$ cat src/rtl/seq_serializer.sv
`default_nettype none
// ============================================================================
// Module      : seq_serializer
// Description : Parallel-to-serial front end for the sequence recognizer.
//               Accepts W-bit words over valid/ready and emits them one bit
//               per clock on x_o, with a one-word holding register so that
//               back-to-back words stream with no idle bit between them.
//               Build option: SERIALIZER_LSB_FIRST_EN selects LSB-first
//               output (default is MSB-first).
// Revision    : 1.0 - initial release
// ============================================================================
module seq_serializer #(
    parameter int W = 8
) (
    input  logic         clk_i,
    input  logic         rst_ni,
    input  logic [W-1:0] din_i,
    input  logic         din_valid_i,
    output logic         din_ready_o,
    output logic         x_o,
    output logic         x_valid_o,
    output logic         busy_o
);

    localparam int                  C_BCNT_W = (W > 1) ? $clog2(W) : 1;
    localparam logic [C_BCNT_W-1:0] C_LAST   = C_BCNT_W'(W - 1);

    typedef enum logic [0:0] {
        ST_IDLE  = 1'b0,
        ST_SHIFT = 1'b1
    } state_t;

    state_t              st_q,        st_d;
    logic [W-1:0]        hold_q,      hold_d;
    logic                hold_full_q, hold_full_d;
    logic [W-1:0]        sreg_q,      sreg_d;
    logic [C_BCNT_W-1:0] bcnt_q,      bcnt_d;
    logic                x_q,         x_d;
    logic                x_valid_q,   x_valid_d;

    logic                w_load;
    logic                w_accept;
    logic [W-1:0]        w_shifted;

    // Hand the held word to the shifter when idle or on the last bit of the
    // current word; a load frees the holding register in the same cycle.
    assign w_load      = hold_full_q & ((st_q == ST_IDLE) | (bcnt_q == C_LAST));
    assign din_ready_o = ~hold_full_q | w_load;
    assign w_accept    = din_valid_i & din_ready_o;

`ifdef SERIALIZER_LSB_FIRST_EN
    assign w_shifted = {1'b0, sreg_q[W-1:1]};
`else
    assign w_shifted = {sreg_q[W-2:0], 1'b0};
`endif

    // State register plus registered serial outputs; reset clears everything.
    always_ff @(posedge clk_i or negedge rst_ni) begin
        if (!rst_ni) begin
            st_q        <= ST_IDLE;
            hold_q      <= '0;
            hold_full_q <= 1'b0;
            sreg_q      <= '0;
            bcnt_q      <= '0;
            x_q         <= 1'b0;
            x_valid_q   <= 1'b0;
        end else begin
            st_q        <= st_d;
            hold_q      <= hold_d;
            hold_full_q <= hold_full_d;
            sreg_q      <= sreg_d;
            bcnt_q      <= bcnt_d;
            x_q         <= x_d;
            x_valid_q   <= x_valid_d;
        end
    end

    // Next-state for holding register, shifter, bit counter and outputs.
    always_comb begin
        st_d        = st_q;
        hold_d      = hold_q;
        hold_full_d = hold_full_q;
        sreg_d      = sreg_q;
        bcnt_d      = bcnt_q;
        x_d         = 1'b0;
        x_valid_d   = 1'b0;

        // A new word always lands in hold; otherwise a load empties it.
        if (w_accept) begin
            hold_d      = din_i;
            hold_full_d = 1'b1;
        end else if (w_load) begin
            hold_full_d = 1'b0;
        end

        case (st_q)
            ST_IDLE: begin
                if (w_load) begin
                    sreg_d = hold_q;
                    bcnt_d = '0;
                    st_d   = ST_SHIFT;
                end
            end
            ST_SHIFT: begin
                if (w_load) begin
                    sreg_d = hold_q;
                    bcnt_d = '0;
                end else if (bcnt_q == C_LAST) begin
                    sreg_d = w_shifted;
                    bcnt_d = '0;
                    st_d   = ST_IDLE;
                end else begin
                    sreg_d = w_shifted;
                    bcnt_d = bcnt_q + C_BCNT_W'(1);
                end
            end
            default: begin
                st_d = ST_IDLE;
            end
        endcase

        // Outputs are registered versions of what the next state presents.
        if (st_d == ST_SHIFT) begin
            x_valid_d = 1'b1;
`ifdef SERIALIZER_LSB_FIRST_EN
            x_d       = sreg_d[0];
`else
            x_d       = sreg_d[W-1];
`endif
        end
    end

    assign x_o       = x_q;
    assign x_valid_o = x_valid_q;
    assign busy_o    = (st_q == ST_SHIFT) | hold_full_q;

endmodule
`default_nettype wire

$ cat config.mk
export PLATFORM = asap7
export DESIGN_NAME = seq_serializer
export DESIGN_NICKNAME = d
export VERILOG_FILES = /design/src/rtl/seq_serializer.sv
export SDC_FILE = /design/constraint.sdc
export NUM_CORES = 1
export LEC_CHECK = 0
export ABC_AREA = 1
export ABC_CLOCK_PERIOD_IN_PS = 285
export BUFFER_PORTS_ARGS = -buffer_cell BUFx2_ASAP7_75t_R
export CAP_MARGIN = 20
export CORE_UTILIZATION = 50
export CORNER = TC
export CTS_CLUSTER_DIAMETER = 40
export DETAILED_ROUTE_END_ITERATION = 6
export PLACE_DENSITY = 0.71
export SYNTH_ARGS = -nofsm -noshare
export SYNTH_HDL_FRONTEND = slang
export SYNTH_SLANG_ARGS = --single-unit
$ cat constraint.sdc
# times in ps, capacitances in fF
create_clock -name clk_i -period 285 [get_ports clk_i]
set_input_delay 57 -clock clk_i [delete_from_list [all_inputs] [get_ports clk_i]]
set_output_delay 57 -clock clk_i [all_outputs]
set_load 2 [all_outputs]
==> impl_metrics.ini <==
[outcome]
outcome = complete, no violations

[layout]
drive_gt1_frac = 0.204
area_delta_synth_final_pct = 22.8
final_util = 0.644
final_cells = 209
fin_nets = 180
n_antenna_cell = 0

[setup_path]
cp-end-kind = output port
cp_num_buf_inv = 2
worstPathCellList = AND2x2 > INVx2 > BUFx2
worstPathRequired_ps = 228
worstPathMaxFanout = 8
cp-start-kind = flip-flop
critPathTopFamily = flip-flops
crit_path_max_incr_delay_ps = 82
slowest_stage = DFFASRHQNx1
critPathKind = reg -> out
crit_arrival_ps = 220

[timing]
slew_viol_final = 0
max_clock_freq_ghz = 3.61
setup_tns_ps = 0
finalSetupViolCount = 0
finalClockSkew_ps = 4.24
worst_pin_slew_ps = 96.6
min_period_ps = 277
fin_crit_sh = 0.971
report.final.hold_viol_count = 0
slew_headroom = 0.698
setup_slack_ps = 8.35

[die]
core_um2 = 33.1
io_pins = 15
row_count = 21
dieHeight_um = 7.89
die_area_um2 = 62.2
dieWidth_um = 7.89
start_util = 0.524

[logic_synthesis]
synthCells = 122
yosys_warnings = 1
synth.distinct_cells = 20
synth_area_um2 = 17.3
synth_top_area_cell = DFFASRHQNx1
ys_top_cells_by_area = DFFASRHQNx1 (48%), NAND2x1 (17%), OAI21x1 (8.1%), AOI21x1 (7.4%), NOR2x1 (6.1%)
synth_top_cell_area_share = 0.481
yosysMostFrequentCell = NAND2x1
async_reset_ff_frac = 1.00
synth_common_cells = NAND2x1 (34), DFFASRHQNx1 (22), INVx1 (14), NOR2x1 (12), OAI21x1 (12)
synthFlopType = DFFASRHQNx1
yosysSeqAreaShare = 0.481
synth.avg_cell_area_um2 = 0.142
yosys_register_bits = 22

[drt]
via_per_inst = 5.25
wl_per_cell_um = 1.28
post-route-drc-count = 0
antenna_left = 0
drtIter0Drc = 25
drt-pass1-iter-count = 2
wl_um = 268
vias = 1098

[pwr]
cellPowerDensity_mw_per_mm2 = 20700
power_frac_clock = 0.085
peakVddDrop_mv = 14.3
p_total_mw = 0.441
swShare = 0.445
pwr-share-seq = 0.378
switching_power_mw = 0.196
total_leakage_power_nw = 13.3
p_int_mw = 0.245
comb_power_share = 0.537

[placed_design]
dp.cells = 199
gp_congestion = 0.489
io_buffer_count = 14
dp_slack_ps = 47.4
hpwl_um = 200

[clock_tree]
root_buffer = BUFx2
insertion_delay_ps = 47
clk_pin_slew_ps = 36
clock_path_buffers = 2
cts-resized-gates = 0
numCtsBuffers = 3
cts_tree = built
htree_levels = 1
cts_sinks = 22

[global_route]
grt_pass1_wl_um = 457
grt_overflow = 0
grt_max_degree = 23
track_usage = 0.0586
grt_pass1_vias = 1041

[job]
drv_cap = 0

[min_path]
hold_path_class = in -> async
state kept, by name, indices dropped and copies added (netlist names):
| register | count |
|---|---|
| x_o | 1 |
| bcnt_q | 3 |
| hold_q | 8 |
| st_q | 1 |
| sreg_q | 8 |
| hold_full_q | 1 |
per-stage QoR:
step | area, um^2 | hold slack, ps
2_1_floorplan | 18.3 | 35.8
3_3_place_gp | 20.5 | 56.4
3_5_place_dp | 20.5 | 56.1
4_1_cts | 20.8 | 16.4
5_1_grt | 21.3 | 16.7
6_report | 21.3 | 16.6
metal layers:
layer | vias up | GRT usage | routed length, um
M1 | 446 | - | -
M2 | 601 | 0.134 | 103
M3 | 40 | 0.119 | 141
M4 | 11 | 0.0167 | 15
M5 | 0 | 0.0173 | 7
M6 | 0 | 0 | 0
M7 | - | 0 | 0
placed cells by master, fill, tap and decap left out, drive strengths merged:
cell	n
OA21	2
AND2	1
BUF	27
OAI22	1
TIEHI	22
OAI21	12
AO21	2
AOI21	11
AO22	1
NOR2	13
NAND2	34
AND3	1
DFFASRHQN	22
INV	17
NAND3	1
repair_timing:
item / 4_1_cts / 5_1_grt
hold buffers: 0 / 0
setup buffers: 2 / 5
setup endpoints to repair: 2 / 1
power groups by stage:
stage	combinational [mW]	sequential, mW	clock (mW)
3_3_place_gp	0.207	0.179	0
6_report	0.237	0.167	0.0373
3_5_place_dp	0.208	0.180	0
5_1_grt	0.250	0.168	0.0404
4_1_cts	0.222	0.169	0.0385
2_1_floorplan	0.190	0.169	0
path summary, 6_finish.rpt:
| path | from | to | slack, ps | depth (start not counted) |
|---|---|---|---|---|
| worst min-delay path | rst_ni | sreg_q[2] | 17 | 1 |
| min in group clk_i | din_i[6] | hold_q[6] | 23 | 3 |
| worst min register to register | hold_q[0] | sreg_q[0] | 55 | 1 |
| max in group asynchronous | rst_ni | sreg_q[5] | 242 | 1 |
| worst max-delay path | st_q | busy_o | 8 | 3 |
| worst max register to register | bcnt_q[1] | hold_q[2] | 41 | 6 |
cell type report:
cell class	instances	area [um^2]
Inverter	17	0.802
Tie cell	22	0.962
Clock buffer	3	0.219
Multi-Input combinational cell	79	7.84
Timing Repair Buffer	24	1.90
Tap cell	42	1.22
Fill cell	197	11.8
Sequential cell	22	8.34
kinds of logic (layout without fill, tap and decap cells):
logic type | Yosys count | count (layout) | synth area share
AO/OA/AOI/OAI | 29 | 29 | 0.193
buffers and inverters | 20 | 44 | 0.0639
flip-flops | 22 | 22 | 0.481
other | 1 | 22 | 0.00252
AND/OR/NAND/NOR | 50 | 50 | 0.260
Power figures use the tool's default switching activity.
